<file path="src/rtl/sram_1p_rmw_ctrl.sv">
// -----------------------------------------------------------------------------
// sram_1p_rmw_ctrl
//
// This is the initiator-side controller for one single-port SG13G2 SRAM macro.
// The macro pins are MEN, WEN, REN, ADDR, DIN, DOUT and DLY.
//
// Requests are whole words with byte enables. Full-word reads and writes go
// straight to the macro. Partial writes become a read-modify-write, because
// the macro has no bit mask.
//
// Every accepted request gets exactly one response, in accept order.
//
// Request handshake (valid/ready):
//   - A request transfers in any cycle where req_valid_i && req_ready_o are
//     both high at the rising clk_i edge.
//   - req_ready_o depends only on controller state, never on req_valid_i.
//   - Response is a one-cycle rsp_valid_o pulse with no backpressure.
//   - rsp_rdata_o is zero for write responses.
//
// Ports:
//   clk_i, rst_ni        clock (also the macro clock), async active-low reset
//   req_valid_i/ready_o  request handshake
//   req_we_i             1 = write, 0 = read
//   req_addr_i           word address
//   req_wdata_i          write data
//   req_be_i             byte enables (writes only)
//   rsp_valid_o          response pulse
//   rsp_rdata_o          read data, zero for writes
//   sram_men_o           macro enable
//   sram_wen_o           macro write enable
//   sram_ren_o           macro read enable
//   sram_addr_o          macro address
//   sram_din_o           macro write data
//   sram_dly_o           macro DLY pin, tied to SRAM_DLY
//   sram_dout_i          macro read data, valid the cycle after a read edge
//
// Optional build macro SRAM_RDATA_REG_EN:
//   When defined, the response passes through one extra register stage.
//   This adds one cycle of latency to every response.
//
// FSM state is visible hierarchically as state_q (IDLE / MERGE).
// -----------------------------------------------------------------------------
module sram_1p_rmw_ctrl #(
  parameter int   ADDR_W   = 13,
  parameter int   DATA_W   = 32,
  parameter logic SRAM_DLY = 1'b1
) (
  input  logic              clk_i,
  input  logic              rst_ni,
  input  logic              req_valid_i,
  output logic              req_ready_o,
  input  logic              req_we_i,
  input  logic [ADDR_W-1:0] req_addr_i,
  input  logic [DATA_W-1:0] req_wdata_i,
  input  logic [DATA_W/8-1:0] req_be_i,
  output logic              rsp_valid_o,
  output logic [DATA_W-1:0] rsp_rdata_o,
  output logic              sram_men_o,
  output logic              sram_wen_o,
  output logic              sram_ren_o,
  output logic [ADDR_W-1:0] sram_addr_o,
  output logic [DATA_W-1:0] sram_din_o,
  output logic              sram_dly_o,
  input  logic [DATA_W-1:0] sram_dout_i
);

  localparam int BE_W = DATA_W / 8;

  typedef enum logic {
    IDLE  = 1'b0,
    MERGE = 1'b1
  } state_t;

  state_t            state_q;
  logic [ADDR_W-1:0] cap_addr_q;
  logic [DATA_W-1:0] cap_wdata_q;
  logic [BE_W-1:0]   cap_be_q;

  // A response is due in the cycle after rsp_pend_q is set.
  // rsp_read_q selects macro data versus zero for that response.
  logic              rsp_pend_q;
  logic              rsp_read_q;

  logic              accept;
  logic              be_full;
  logic              be_zero;
  logic              is_partial;
  logic [DATA_W-1:0] merge_data;

  // Ready is forced low during reset so nothing is accepted then.
  assign req_ready_o = rst_ni && (state_q == IDLE);
  assign accept      = req_valid_i && req_ready_o;
  assign be_full     = &req_be_i;
  assign be_zero     = ~|req_be_i;
  assign is_partial  = accept && req_we_i && !be_full && !be_zero;
  assign sram_dly_o  = SRAM_DLY;

  // Byte merge for the second half of a read-modify-write.
  // Enabled bytes come from the captured request. Other bytes come from the
  // word the macro read back in the previous cycle.
  always_comb begin
    merge_data = '0;
    for (int b = 0; b < BE_W; b++) begin
      merge_data[b*8 +: 8] = cap_be_q[b] ? cap_wdata_q[b*8 +: 8]
                                         : sram_dout_i[b*8 +: 8];
    end
  end

  // Macro pin drive.
  // All pins are quiet unless an access is actually being issued.
  // Gating MERGE with rst_ni drops the pending write when reset arrives
  // mid-sequence.
  always_comb begin
    sram_men_o  = 1'b0;
    sram_wen_o  = 1'b0;
    sram_ren_o  = 1'b0;
    sram_addr_o = '0;
    sram_din_o  = '0;
    if (rst_ni) begin
      if (state_q == MERGE) begin
        sram_men_o  = 1'b1;
        sram_wen_o  = 1'b1;
        sram_addr_o = cap_addr_q;
        sram_din_o  = merge_data;
      end else if (accept) begin
        if (!req_we_i) begin
          sram_men_o  = 1'b1;
          sram_ren_o  = 1'b1;
          sram_addr_o = req_addr_i;
        end else if (be_full) begin
          sram_men_o  = 1'b1;
          sram_wen_o  = 1'b1;
          sram_addr_o = req_addr_i;
          sram_din_o  = req_wdata_i;
        end else if (!be_zero) begin
          // Partial write: fetch the old word first.
          sram_men_o  = 1'b1;
          sram_ren_o  = 1'b1;
          sram_addr_o = req_addr_i;
        end
      end
    end
  end

  // FSM, request capture and response scheduling.
  always_ff @(posedge clk_i or negedge rst_ni) begin
    if (!rst_ni) begin
      state_q     <= IDLE;
      cap_addr_q  <= '0;
      cap_wdata_q <= '0;
      cap_be_q    <= '0;
      rsp_pend_q  <= 1'b0;
      rsp_read_q  <= 1'b0;
    end else begin
      case (state_q)
        MERGE: begin
          state_q    <= IDLE;
          rsp_pend_q <= 1'b1;
          rsp_read_q <= 1'b0;
        end
        default: begin
          if (is_partial) begin
            state_q     <= MERGE;
            cap_addr_q  <= req_addr_i;
            cap_wdata_q <= req_wdata_i;
            cap_be_q    <= req_be_i;
            rsp_pend_q  <= 1'b0;
            rsp_read_q  <= 1'b0;
          end else if (accept) begin
            rsp_pend_q <= 1'b1;
            rsp_read_q <= !req_we_i;
          end else begin
            rsp_pend_q <= 1'b0;
            rsp_read_q <= 1'b0;
          end
        end
      endcase
    end
  end

`ifdef SRAM_RDATA_REG_EN
  // Extra output stage: the response is registered one more time.
  // The merge path above still uses raw sram_dout_i.
  logic              rsp_valid_q;
  logic [DATA_W-1:0] rsp_rdata_q;

  always_ff @(posedge clk_i or negedge rst_ni) begin
    if (!rst_ni) begin
      rsp_valid_q <= 1'b0;
      rsp_rdata_q <= '0;
    end else begin
      rsp_valid_q <= rsp_pend_q;
      rsp_rdata_q <= rsp_read_q ? sram_dout_i : '0;
    end
  end

  assign rsp_valid_o = rsp_valid_q;
  assign rsp_rdata_o = rsp_rdata_q;
`else
  // Read data is a combinational pass-through of the macro output.
  assign rsp_valid_o = rsp_pend_q;
  assign rsp_rdata_o = rsp_read_q ? sram_dout_i : '0;
`endif

endmodule

</file>
<file path="config.mk">
export PLATFORM = ihp-sg13g2
export DESIGN_NAME = sram_1p_rmw_ctrl
export DESIGN_NICKNAME = d
export VERILOG_FILES = /design/src/rtl/sram_1p_rmw_ctrl.sv
export SDC_FILE = /design/constraint.sdc
export NUM_CORES = 1
export LEC_CHECK = 0
export BUFFER_PORTS_ARGS = -buffer_cell sg13g2_buf_1
export CORE_MARGIN = 22
export CORE_UTILIZATION = 40
export DETAILED_ROUTE_END_ITERATION = 16
export PLACE_DENSITY = 0.77
export REMOVE_ABC_BUFFERS = 1
export SETUP_SLACK_MARGIN = 0.05
export SLEW_MARGIN = 30
export SYNTH_ARGS = -nofsm -noshare
export SYNTH_HDL_FRONTEND = slang
export SYNTH_SLANG_ARGS = --single-unit
</file>
<file path="constraint.sdc">
create_clock -name clk_i -period 1.2 [get_ports clk_i]
set_input_delay 0.12 -clock clk_i [delete_from_list [all_inputs] [get_ports clk_i]]
set_output_delay 0.12 -clock clk_i [all_outputs]
set_load 0.02 [all_outputs]
</file>
-- Word level (Yosys, flattened, before mapping)
Index checks and enable logic that the tools add are counted.
- bits of input ports: 85
- register bits after elaboration: 52
- logic and storage cells: 57
- bitwise logic cells: 1
- reductions and logical operators: 10
- multiplexer cells: 40
- operators by type and width (operator ; number):
    $mux 32 ; 6
    $mux 13 ; 6
    $mux 8 ; 4
    $mux 1 ; 24
    $logic_and 1x1->1 ; 5
    $reduce_and 4->1 ; 1
    $reduce_or 4->1 ; 1
    $logic_not 1->1 ; 2
    $reduce_and 2->1 ; 1
    $not 1->1 ; 1

-- Depth between registers and ports, before layout
Gate-level depths: netlist of run 1.
- word-level depth: 8
- gate-level depth with buffers: 6

-- Worst setup path before layout of run 1
Ideal clock, no wire load.
- path kind: register -> register
- start point: register state_q
- end point: register cap_be_q[1]
- arrival: 1.078 ns
- data required time: 1.078 ns
- stages on the path, launching flop included: 5
- clock period less this slack: 1.201 ns
- path slack: -0.001 ns
- cells stage by stage: dfrbpq_1 > nand3b_1 > nor4_2 > buf_8 > mux2_1
- word-level cells in the longest chain between the ends: 7
- RTL lines (item ; RTL line ; text):
    from (decl) ; 74 ; state_t state_q;
    from (signal assigned) ; 148 ; state_q <= IDLE;
    from (signal assigned) ; 157 ; state_q <= IDLE;
    from (signal assigned) ; 163 ; state_q <= MERGE;
    $not 1->1 (no line) * ; -- ;
    $logic_and 1x1->1 ; 91 ; assign req_ready_o = rst_ni && (state_q == IDLE);
    $logic_and 1x1->1 ; 92 ; assign accept = req_valid_i && req_ready_o;
    $logic_and 1x1->1 (3 in series) ; 95 ; assign is_partial = accept && req_we_i && !be_full && !be_zero;
    $reduce_and 2->1 (no line) * ; -- ;
    to (signal assigned) ; 166 ; cap_be_q <= req_be_i;
    to (decl) ; 77 ; logic [BE_W-1:0] cap_be_q;
Every way passes the cells marked *; elsewhere a longest branch is shown, timed or not.
A chain may end at the register's enable or synchronous reset.

-- Final worst setup path of run 1
- start point: register state_q
- end point: output sram_din_o[13]
- word-level cells in the longest chain between the ends: 6
- RTL lines (item ; RTL line ; text):
    $not 1->1 (no line) ; -- ;
    $logic_and 1x1->1 ; 91 ;
    $logic_and 1x1->1 ; 92 ;
    $mux 32 ; 125 ; end else if (accept) begin
    $mux 32 * ; 120 ; if (state_q == MERGE) begin
    $mux 32 * ; 119 ; if (rst_ni) begin
    to (decl) ; 62 ; output logic [DATA_W-1:0] sram_din_o,
Marked as above.

==> impl_metrics.csv, run 1 <==
group,metric,value,unit
hold_path,hold_class,"input pin to register",
die,fp.coreArea,14060,sq um
route,wirelength,15990,um
global_routing,vias_in_the_first_global_route,3290,
cells_and_area,most-common-layout-cells,"buf_1, mux2_1, dfrbpq_1, nand2_1, buf_8",
timing,number_of_hold_slack_violations_in_the_final_timing_report,0,
cells_and_area,area_growth_syn_to_layout,44.64,%
timing,worst-slew-pin-transition,0.2157,ns
synth,synth-seq-cells,52,
timing,worst_slack,-0.01089,ns
synth,synth_seq_area_share,44.01,%
timing,setup_tns,-0.06568,ns
global_routing,grt_overflow,0,
placement,place.port_buffers,166,
cells_and_area,finish.net_count,651,
pwr,pwr_density_cell,539.0,nW/um^2
die,floorplan.die.height,164.3,um
route,detailedRoute.firstIterationViolations,173,
timing,report.final.setup_viol,13,
outcome,failing_checks,"negative setup slack",
route,drt-pass1-iter-count,4,
critical_path,worst_path_max_delay_cell,"dfrbpq_2",
route,wl_per_cell,28.15,um
cells_and_area,postLayoutCellArea,8372,sq um
critical_path,crit_arrival,1.09,ns
timing,fin_crit_sh,100.9,%
clock_tree,cts.reportedPaths.clkPinSlew,0.05,ns
pwr,cell_internal_pwr,3624,uW
clock_tree,clk-insertion-delay-late,0.23,ns
synth,synth.distinct_cells,21,
clock_tree,cts-root-to-sink-buffers,2,
global_routing,grt_start_max_net_pins,9,
synth,synth_cell_area,5788,sq um
cells_and_area,insertedDiodeCount,0,
flow_run,drv.max_cap_violation_count,0,
cells_and_area,final_common_cell,"buf_1",
timing,max_clock_freq,825.8,MHz
route,detail_route.drc_violations,0,
placement,finalWeightedCongestion,0.6007,
pwr,pwr-share-seq,65.2,%
die,rows,31,
timing,layout_min_cycle_time,1.211,ns
pwr,total_leakage_power,0.4276,uW
critical_path,critical_path.max_fanout,8,
global_routing,grt_antenna_before_repair,0,
critical_path,path_cells,"nor2b_2 > and4_2 > buf_8 > buf_8 > a21o_1 > buf_2",
critical_path,crit_path_max_incr_delay,0.20,ns
critical_path,setup.worst_path.start_class,"register",
die,total_die_area,26990,sq um
pwr,power.total,4512,uW
placement,postPlaceCellArea,7252,sq um
pwr,sw_frac_of_total,19.67,%
cells_and_area,post_layout_nonfiller_instances,568,
clock_tree,ctsHoldBuffers,0,
synth,postSynth.topFlopCell,"dfrbpq_1",
outcome,run_status,"finished with violations",
route,dr_total_vias,3182,
route,drt.antenna.violating_nets,0,
cells_and_area,final_layout_size_suffix_gt1_share,20.77,%
die,boundaryPins,168,
timing,drv_fanout,0,
timing,worst_clock_skew_on_the_final_layout,0.002126,ns
timing,rsz0062_at_grt,"yes",
synth,synth.avg_cell_area,16.58,sq um
route,routed_via_density,5.602,
critical_path,critPathRequiredTime,1.08,ns
global_routing,grt.total_usage,7.705,%
timing,drv_slew,0,
cells_and_area,final_util,59.54,%
placement,hpwlAfterDp,12650,um
global_routing,grt_first_pass_wirelength,23000,um
timing,max_slew_margin,91.40,%
pwr,power_dissipated_by_switching_net_loads,887.5,uW
synth,syn_inst,349,
pwr,clock_power_share,14.1,%
die,initial_core_util,41.16,%
clock_tree,clk_root_buffer_cell,"buf_4",
clock_tree,cts.sinks,52,
pwr,combinationalPowerShare,20.7,%
synth,synth.yosys.warnings,1,
pwr,ir_worst_vdd,10.09,mV
clock_tree,htree_levels,3,
clock_tree,cts_buffers,9,
placement,placedCellCount,544,
clock_tree,tritoncts,"done",
critical_path,worst_setup_path_end_kind,"output pin",
die,chipWidth,164.3,um
die,count_of_inserted_tapcells,0,
critical_path,setup.worst_path.class,"register to output pin",
critical_path,critical_path.most_common_cell,"buf_8",
timing repair:
action                                 4_1_cts  5_1_grt
setup endpoints to repair                   61      110
endpoints found under the hold margin        0        0
setup buffers                                6        5
pin swaps                                   19       10
gates resized for setup                    102       40
synthesized netlist by cell type, types with 2 or more instances:
master	count	area share, %
buf_1	19	2.4
inv_1	4	0.38
nand2_1	61	7.6
a21oi_1	31	4.9
mux2_1	52	16
and2_1	33	5.2
a21o_1	30	6.6
nor4_2	2	0.75
dfrbpq_1	52	44
nand2b_1	29	4.5
and4_1	2	0.50
buf_8	6	2.4
nor2b_1	2	0.31
nand3_1	2	0.31
o21ai_1	18	2.8
critical path: cells and delay by family, from the launching register on:
kind	cells	cell delay, ns
buffers and inverters	3	0.28
AO/OA/AOI/OAI	1	0.10
AND/OR/NAND/NOR	2	0.27
flip-flops	1	0.20
flip-flops by register name, summed over array words and instances, names as in the netlist:
signal / flops
state_q: 1
cap_addr_q: 13
rsp_read_q: 1
cap_wdata_q: 32
rsp_valid_o: 1
cap_be_q: 4
power groups by stage:
stage | sequential, uW | clock [uW] | combinational (uW)
final | 2940 | 635 | 935
after global routing | 2970 | 724 | 1020
after CTS | 2940 | 660 | 886
after detailed placement | 2960 | 0 | 816
after global placement | 2960 | 0 | 793
after floorplan | 2950 | 0 | 506
path summary, 6_finish.rpt:
path / from / end / slack, ns / depth (start not counted)
setup / recovery: state_q$_DFF_PN0_ / sram_din_o[13] / -0.01 / 6
hold / removal: req_wdata_i[19] / cap_wdata_q[19]$_DFFE_PN0P_ / 0.09 / 2
setup reg to reg: state_q$_DFF_PN0_ / cap_be_q[0]$_DFFE_PN0P_ / 0.10 / 6
hold reg to reg: cap_addr_q[4]$_DFFE_PN0P_ / cap_addr_q[4]$_DFFE_PN0P_ / 0.32 / 1
max in group asynchronous: rst_ni / cap_wdata_q[17]$_DFFE_PN0P_ / 0.40 / 5
min in group asynchronous: rst_ni / cap_be_q[3]$_DFFE_PN0P_ / 0.19 / 2
final cells by class:
| cell class | count | area, sq um |
|---|---|---|
| tie | 1 | 7.258 |
| clock inverter | 4 | 21.77 |
| sequential | 52 | 2551 |
| fill | 750 | 5690 |
| clock buffer | 9 | 130.6 |
| inverter | 4 | 23.59 |
| timing repair buffer | 232 | 2658 |
| multi-input combinational | 266 | 2979 |
cell families (layout without fill, tap and decap cells):
family	count (synthesis)	in the layout	synth area share, %
flip-flops	52	52	44.01
multiplexers	52	52	16.30
other	1	1	0.1254
buffers and inverters	30	249	5.361
AO/OA/AOI/OAI	79	79	14.26
AND/OR/NAND/NOR	135	135	19.94
per-stage QoR:
| stage | hold slack [ns] | setup slack, ns |
|---|---|---|
| after floorplan | 0.1759 | -1.281 |
| after global placement | 0.3088 | 0.04348 |
| after detailed placement | 0.3096 | -0.2078 |
| after CTS | 0.06995 | -0.03513 |
| after global routing | 0.05570 | -0.09687 |
| final | 0.08738 | -0.01089 |
layer usage:
| layer | GRT usage [%] | routed length [um] | up-vias |
|---|---|---|---|
| Metal1 | - | - | 1665 |
| Metal2 | 19.16 | 8361 | 1430 |
| Metal3 | 12.39 | 7057 | 87 |
| Metal4 | 0.06874 | 573 | 0 |
| Metal5 | 0 | 0 | - |
Note: power is estimated with default switching activity, not from simulation.
==> inputs of run 2 (changes only) <==
--- a/config.mk
+++ b/config.mk
@@ -6,12 +6,12 @@
 export NUM_CORES = 1
 export LEC_CHECK = 0
 export BUFFER_PORTS_ARGS = -buffer_cell sg13g2_buf_1
-export CORE_MARGIN = 22
 export CORE_UTILIZATION = 40
 export DETAILED_ROUTE_END_ITERATION = 16
 export PLACE_DENSITY = 0.77
 export REMOVE_ABC_BUFFERS = 1
 export SETUP_SLACK_MARGIN = 0.05
+export SKIP_LAST_GASP = 1
 export SLEW_MARGIN = 30
 export SYNTH_ARGS = -nofsm -noshare
 export SYNTH_HDL_FRONTEND = slang
==> run 2 against run 1 <==
Against the previous run:
- the run now ends clean
- sequential power is essentially flat
- first-iteration DRC count shrank 4.6%
- die area shrank 11%
- worst hold slack gained 0.0026 ns
- global-route usage grew 0.44 points
- fmax grew 1.0%
- largest cell class unchanged
- wire length shrank 6.4%
- highest routed layer unchanged
==> impl_metrics.csv, run 2 (synthesis gave the netlist of run 1 again) <==
group,metric,value,unit
outcome,run_status,"completed",
timing,number_of_hold_slack_violations_in_the_final_timing_report,0,
route,detail_route.drc_violations,0,
clock_tree,cts-root-to-sink-buffers,2,
cells_and_area,postLayoutCellArea,8210,sq um
critical_path,worst_path_max_delay_cell,"dfrbpq_2",
clock_tree,cts.sinks,52,
timing,fin_crit_sh,99.87,%
global_routing,grt_overflow,0,
timing,worst-slew-pin-transition,0.2266,ns
placement,place.port_buffers,166,
timing,drv_fanout,0,
timing,drv_slew,0,
route,routed_via_density,5.499,
cells_and_area,final_layout_size_suffix_gt1_share,17.91,%
timing,rsz0062_at_grt,"yes",
critical_path,setup.worst_path.start_class,"register",
cells_and_area,insertedDiodeCount,0,
die,rows,31,
cells_and_area,final_util,58.39,%
clock_tree,cts.reportedPaths.clkPinSlew,0.05,ns
cells_and_area,layout_top_registers,"cap_wdata_q: 32 flops, cap_addr_q: 13 flops, cap_be_q: 4 flops",
clock_tree,cts_buffers,9,
critical_path,worst_setup_path_end_kind,"output pin",
route,detailedRoute.firstIterationViolations,165,
clock_tree,clk_root_buffer_cell,"buf_4",
route,drt-pass1-iter-count,4,
timing,max_clock_freq,834.4,MHz
route,wl_per_cell,26.03,um
critical_path,critical-path-top-delay-family,"buffers and inverters",
cells_and_area,area_growth_syn_to_layout,41.85,%
global_routing,vias_in_the_first_global_route,3221,
flow_run,drv.max_cap_violation_count,0,
cells_and_area,number_of_flip_flops_in_the_largest_register,32,
placement,finalWeightedCongestion,0.5780,
die,fp.coreArea,14060,sq um
cells_and_area,finish.net_count,658,
critical_path,crit_arrival,1.08,ns
critical_path,critical_path.max_fanout,8,
pwr,pwr_density_cell,546.4,nW/um^2
critical_path,critical_path.most_common_cell,"buf_8",
critical_path,setup.worst_path.class,"register to output pin",
timing,report.final.setup_viol,0,
cells_and_area,final_common_cell,"buf_1",
timing,layout_min_cycle_time,1.198,ns
critical_path,crit_path_max_incr_delay,0.20,ns
critical_path,critPathBufInv,3,
die,boundaryPins,168,
die,floorplan.die.height,155.3,um
critical_path,critPathRequiredTime,1.08,ns
hold_path,hold_class,"input pin to register",
clock_tree,htree_levels,3,
placement,hpwlAfterDp,12060,um
clock_tree,clk-insertion-delay-late,0.23,ns
cells_and_area,n_fill_cell,728,
placement,postPlaceCellArea,7288,sq um
route,drt.antenna.violating_nets,0,
global_routing,grt_first_pass_wirelength,22400,um
cells_and_area,max_flop_register,"cap_wdata_q",
global_routing,grt_start_max_net_pins,9,
critical_path,path_cells,"nor2b_2 > and4_1 > buf_2 > buf_8 > a21o_1 > buf_8",
die,initial_core_util,41.16,%
timing,worst_slack,0.001582,ns
die,count_of_inserted_tapcells,0,
route,wirelength,14970,um
route,dr_total_vias,3162,
die,total_die_area,24120,sq um
global_routing,grt.total_usage,8.142,%
clock_tree,tritoncts,"done",
timing,worst_clock_skew_on_the_final_layout,0.005191,ns
timing,max_slew_margin,90.96,%
pwr,ir_worst_vdd,9.542,mV
placement,dp_slack,-0.04380,ns
cells_and_area,most-common-layout-cells,"buf_1, nand2_1, mux2_1, dfrbpq_1, buf_8",
pwr,power.total,4486,uW
global_routing,grt_antenna_before_repair,0,
die,chipWidth,155.3,um
pwr,total_leakage_power,0.4388,uW
[run 2: cell count changes in the layout (fill, tap and decap cells not counted), sizes merged]
cell | before | now
buf | 241 | 248
[run 2: path summary, 6_finish.rpt]
kind | from | to | slack [ns] | depth (start not counted)
max | state_q$_DFF_PN0_ | sram_din_o[20] | 0.002 | 6
min | req_wdata_i[24] | cap_wdata_q[24]$_DFFE_PN0P_ | 0.09 | 2
max reg2reg | state_q$_DFF_PN0_ | cap_addr_q[7]$_DFFE_PN0P_ | 0.06 | 5
min reg2reg | cap_addr_q[4]$_DFFE_PN0P_ | cap_addr_q[4]$_DFFE_PN0P_ | 0.32 | 1
max in group asynchronous | rst_ni | cap_wdata_q[17]$_DFFE_PN0P_ | 0.22 | 5
min in group asynchronous | rst_ni | rsp_read_q$_DFF_PN0_ | 0.33 | 2
[run 2: metrics by stage]
step | hold WS [ns] | setup TNS (ns) | instances
floorplan | 0.1759 | -72.22 | 323
global placement | 0.3079 | -0.007808 | 548
detailed placement | 0.3098 | -0.1268 | 548
CTS | 0.07307 | -0.1147 | 566
global route | 0.06099 | -1.673 | 575
finish | 0.08996 | 0 | 575
[run 2: routing by layer]
metal   wire length [um]  up-vias  GRT usage (%)
Metal1                 -     1681              -
Metal5                 0        -              0
Metal4               572        0         0.2271
Metal3              6347       80          12.30
Metal2              8048     1401          21.06
[run 2: final cells by class]
| cell class | instances | area, sq um | area share (%) |
|---|---|---|---|
| inverters | 4 | 23.59 | 0.2873 |
| flip-flops and latches | 52 | 2551 | 31.07 |
| multi-input cells | 266 | 2956 | 36.00 |
| clock inverters | 4 | 21.77 | 0.2652 |
| clock buffers | 9 | 130.6 | 1.591 |
| tie cells | 1 | 7.258 | 0.08840 |
| repair buffers | 239 | 2520 | 30.70 |
[run 2: where the power goes]
group / internal (uW) / switching, uW
clock: 287 / 356
sequential: 2800 / 139
combinational: 512 / 394
total: 3600 / 889
[run 2: repair_timing]
| action | 4_1_cts | 5_1_grt |
|---|---|---|
| setup endpoints to repair | 53 | 73 |
| resized for setup | 79 | 36 |
| hold buffers | 0 | 0 |
| pin swaps | 21 | 7 |
| setup buffers | 5 | 9 |
==> inputs of run 3 (changes only) <==
--- a/config.mk
+++ b/config.mk
@@ -6,10 +6,11 @@
 export NUM_CORES = 1
 export LEC_CHECK = 0
 export BUFFER_PORTS_ARGS = -buffer_cell sg13g2_buf_1
-export CORE_UTILIZATION = 40
+export CELL_PAD_IN_SITES_DETAIL_PLACEMENT = 1
+export CELL_PAD_IN_SITES_GLOBAL_PLACEMENT = 1
+export CORE_UTILIZATION = 33
 export DETAILED_ROUTE_END_ITERATION = 16
-export PLACE_DENSITY = 0.77
-export REMOVE_ABC_BUFFERS = 1
+export PLACE_DENSITY = 0.83
 export SETUP_SLACK_MARGIN = 0.05
 export SKIP_LAST_GASP = 1
 export SLEW_MARGIN = 30
==> run 3 against run 2 <==
Against the previous run:
- the flow now finishes with violations (negative setup slack)
- fmax fell by 3.6%
- final area rose by 2.9%
- worst hold slack got worse by 0.015 ns
- sequential cell count did not move
- clock power rose by 6.2%
- sequential share of layout area fell by 0.89 points
- critical endpoint is now cap_wdata_q[16]$_DFFE_PN0P_
- largest power group unchanged
==> impl_metrics.csv, run 3 (synthesis gave the netlist of run 1 again) <==
group,metric,value,unit
global_routing,vias_in_the_first_global_route,3504,
pwr,total_leakage_power,0.5482,uW
clock_tree,clk-insertion-delay-late,0.24,ns
route,routed_via_density,5.488,
cells_and_area,final_layout_size_suffix_gt1_share,20.14,%
outcome,run_status,"finished with violations",
timing,rsz0062_at_grt,"yes",
critical_path,path_cells,"buf_1 > nand3b_1 > nor4_2 > buf_2 > buf_8 > buf_16 > mux2_1",
timing,layout_min_cycle_time,1.243,ns
clock_tree,cts-root-to-sink-buffers,2,
clock_tree,cts.sinks,52,
global_routing,grt_overflow,0,
synth,postSynthNetCount,434,
die,rows,34,
die,chipWidth,167.4,um
critical_path,r2r_setup_slack,-0.04,ns
cells_and_area,postLayoutCellArea,8451,sq um
timing,drv_slew,0,
timing,report.final.setup_viol,56,
die,floorplan.die.height,167.4,um
critical_path,critical_path.max_fanout,8,
global_routing,grt.total_usage,8.391,%
critical_path,critical_path.endpoint,"cap_wdata_q[16]$_DFFE_PN0P_",
critical_path,startpoint,"state_q$_DFF_PN0_",
critical_path,crit_arrival,1.36,ns
route,drt.antenna.violating_nets,0,
pwr,pwr_density_cell,542.4,nW/um^2
cells_and_area,final_util,49.82,%
cells_and_area,finish.net_count,659,
cells_and_area,insertedDiodeCount,0,
global_routing,grt_antenna_before_repair,0,
route,wirelength,17630,um
placement,place.port_buffers,166,
pwr,power.total,4584,uW
die,total_die_area,28030,sq um
die,initial_core_util,34.12,%
timing,worst_clock_skew_on_the_final_layout,0.006332,ns
timing,number_of_hold_slack_violations_in_the_final_timing_report,0,
clock_tree,tritoncts,"done",
timing,drv_fanout,0,
timing,max_clock_freq,804.5,MHz
cells_and_area,area_growth_syn_to_layout,46.02,%
critical_path,worst_setup_path_end_kind,"register",
route,metal2Wirelength,10080,um
clock_tree,clk_root_buffer_cell,"buf_4",
critical_path,setup.worst_path.class,"register to register",
timing,worst_slack,-0.04303,ns
route,detailedRoute.firstIterationViolations,138,
critical_path,rr_startpoint,"state_q$_DFF_PN0_",
outcome,failing_checks,"negative setup slack",
clock_tree,cts_buffers,9,
route,drt-pass1-iter-count,4,
pwr,ir_worst_vdd,9.711,mV
route,metal3_length,7384,um
clock_tree,htree_levels,3,
global_routing,grt_first_pass_wirelength,26230,um
cells_and_area,number_of_flip_flops_in_the_largest_register,32,
route,dr_total_vias,3161,
flow_run,drv.max_cap_violation_count,0,
placement,dp_slack,-0.09517,ns
global_routing,grt_start_max_net_pins,9,
route,wl_per_cell,30.60,um
critical_path,crit_path_max_incr_delay,0.22,ns
hold_path,hold_crit_start,"req_wdata_i[1]",
timing,worst-slew-pin-transition,0.2376,ns
die,count_of_inserted_tapcells,0,
route,detail_route.drc_violations,0,
critical_path,rr_worst_depth,7,
cells_and_area,n_fill_cell,1174,
timing,max_slew_margin,90.53,%
hold_path,hold_class,"input pin to register",
timing,fin_crit_sh,103.6,%
placement,hpwlAfterDp,14250,um
cells_and_area,final_common_cell,"buf_1",
die,fp.coreArea,16960,sq um
die,boundaryPins,168,
placement,postPlaceCellArea,7298,sq um
clock_tree,cts.reportedPaths.clkPinSlew,0.05,ns
critical_path,critPathRequiredTime,1.32,ns
route,metal4_wirelength,168,um
cells_and_area,most-common-layout-cells,"buf_1, nand2_1, mux2_1, dfrbpq_1, buf_2",
placement,finalWeightedCongestion,0.5814,
critical_path,worst_path_max_delay_cell,"dfrbpq_2",
clock_tree,ctsHoldBuffers,0,
critical_path,worstReg2RegEnd,"cap_wdata_q[16]$_DFFE_PN0P_",
cells_and_area,layout_top_registers,"cap_wdata_q: 32 flops, cap_addr_q: 13 flops, cap_be_q: 4 flops",
cells_and_area,max_flop_register,"cap_wdata_q",
critical_path,setup.worst_path.start_class,"register",
[run 3: cell types whose count changed in the layout (fill, tap and decap cells not counted), sizes merged]
cell / previous run / this run
buf: 248 / 249
[run 3: per-stage QoR]
stage	std cells	TNS [ns]	hold WS (ns)
global route	576	-6.212	0.04729
floorplan	349	0	0.1759
finish	576	-1.073	0.07508
global placement	547	-0.02762	0.3087
CTS	571	-1.485	0.06036
detailed placement	547	-2.036	0.3099
[run 3: timing repair]
item,CTS,global route
setup endpoints to repair,97,110
gates resized for setup,104,22
pin swaps,32,2
setup buffers,11,5
[run 3: cell type report]
cell class / instances / area [sq um] / share of cell area, %
Sequential cell: 52 / 2551 / 30.18
Tie cell: 1 / 7.258 / 0.08587
Clock buffer: 9 / 130.6 / 1.546
Timing Repair Buffer: 240 / 2745 / 32.48
Inverter: 4 / 23.59 / 0.2791
Multi-Input combinational cell: 266 / 2972 / 35.17
Clock inverter: 4 / 21.77 / 0.2576
[run 3: report_power, final]
part	switching (uW)	internal, uW
clock	395	287
combinational	421	542
sequential	143	2800
[run 3: critical path, delay by kind of cell, from the launching register on]
family                 cells  cell delay, ns
buffers and inverters      4            0.40
and+or+nand+nor            2            0.34
DFF                        1            0.22
muxes                      1            0.16
[run 3: worst min-delay path by stage]
stage                                              to  depth (start not counted)
after floorplan                  rsp_read_q$_DFF_PN0_                          1
after global placement     cap_wdata_q[3]$_DFFE_PN0P_                          1
after detailed placement  cap_wdata_q[22]$_DFFE_PN0P_                          1
after CTS                  cap_wdata_q[1]$_DFFE_PN0P_                          2
after global routing       cap_wdata_q[8]$_DFFE_PN0P_                          2
final                      cap_wdata_q[1]$_DFFE_PN0P_                          2
[run 3: per-layer routing]
| metal | GRT usage [%] | part of all wire, % | vias to the layer above |
|---|---|---|---|
| Metal5 | 0 | 0 | - |
| Metal4 | 0 | 0.95 | 0 |
| Metal3 | 12.76 | 42 | 36 |
| Metal2 | 21.86 | 57 | 1448 |
| Metal1 | - | - | 1677 |
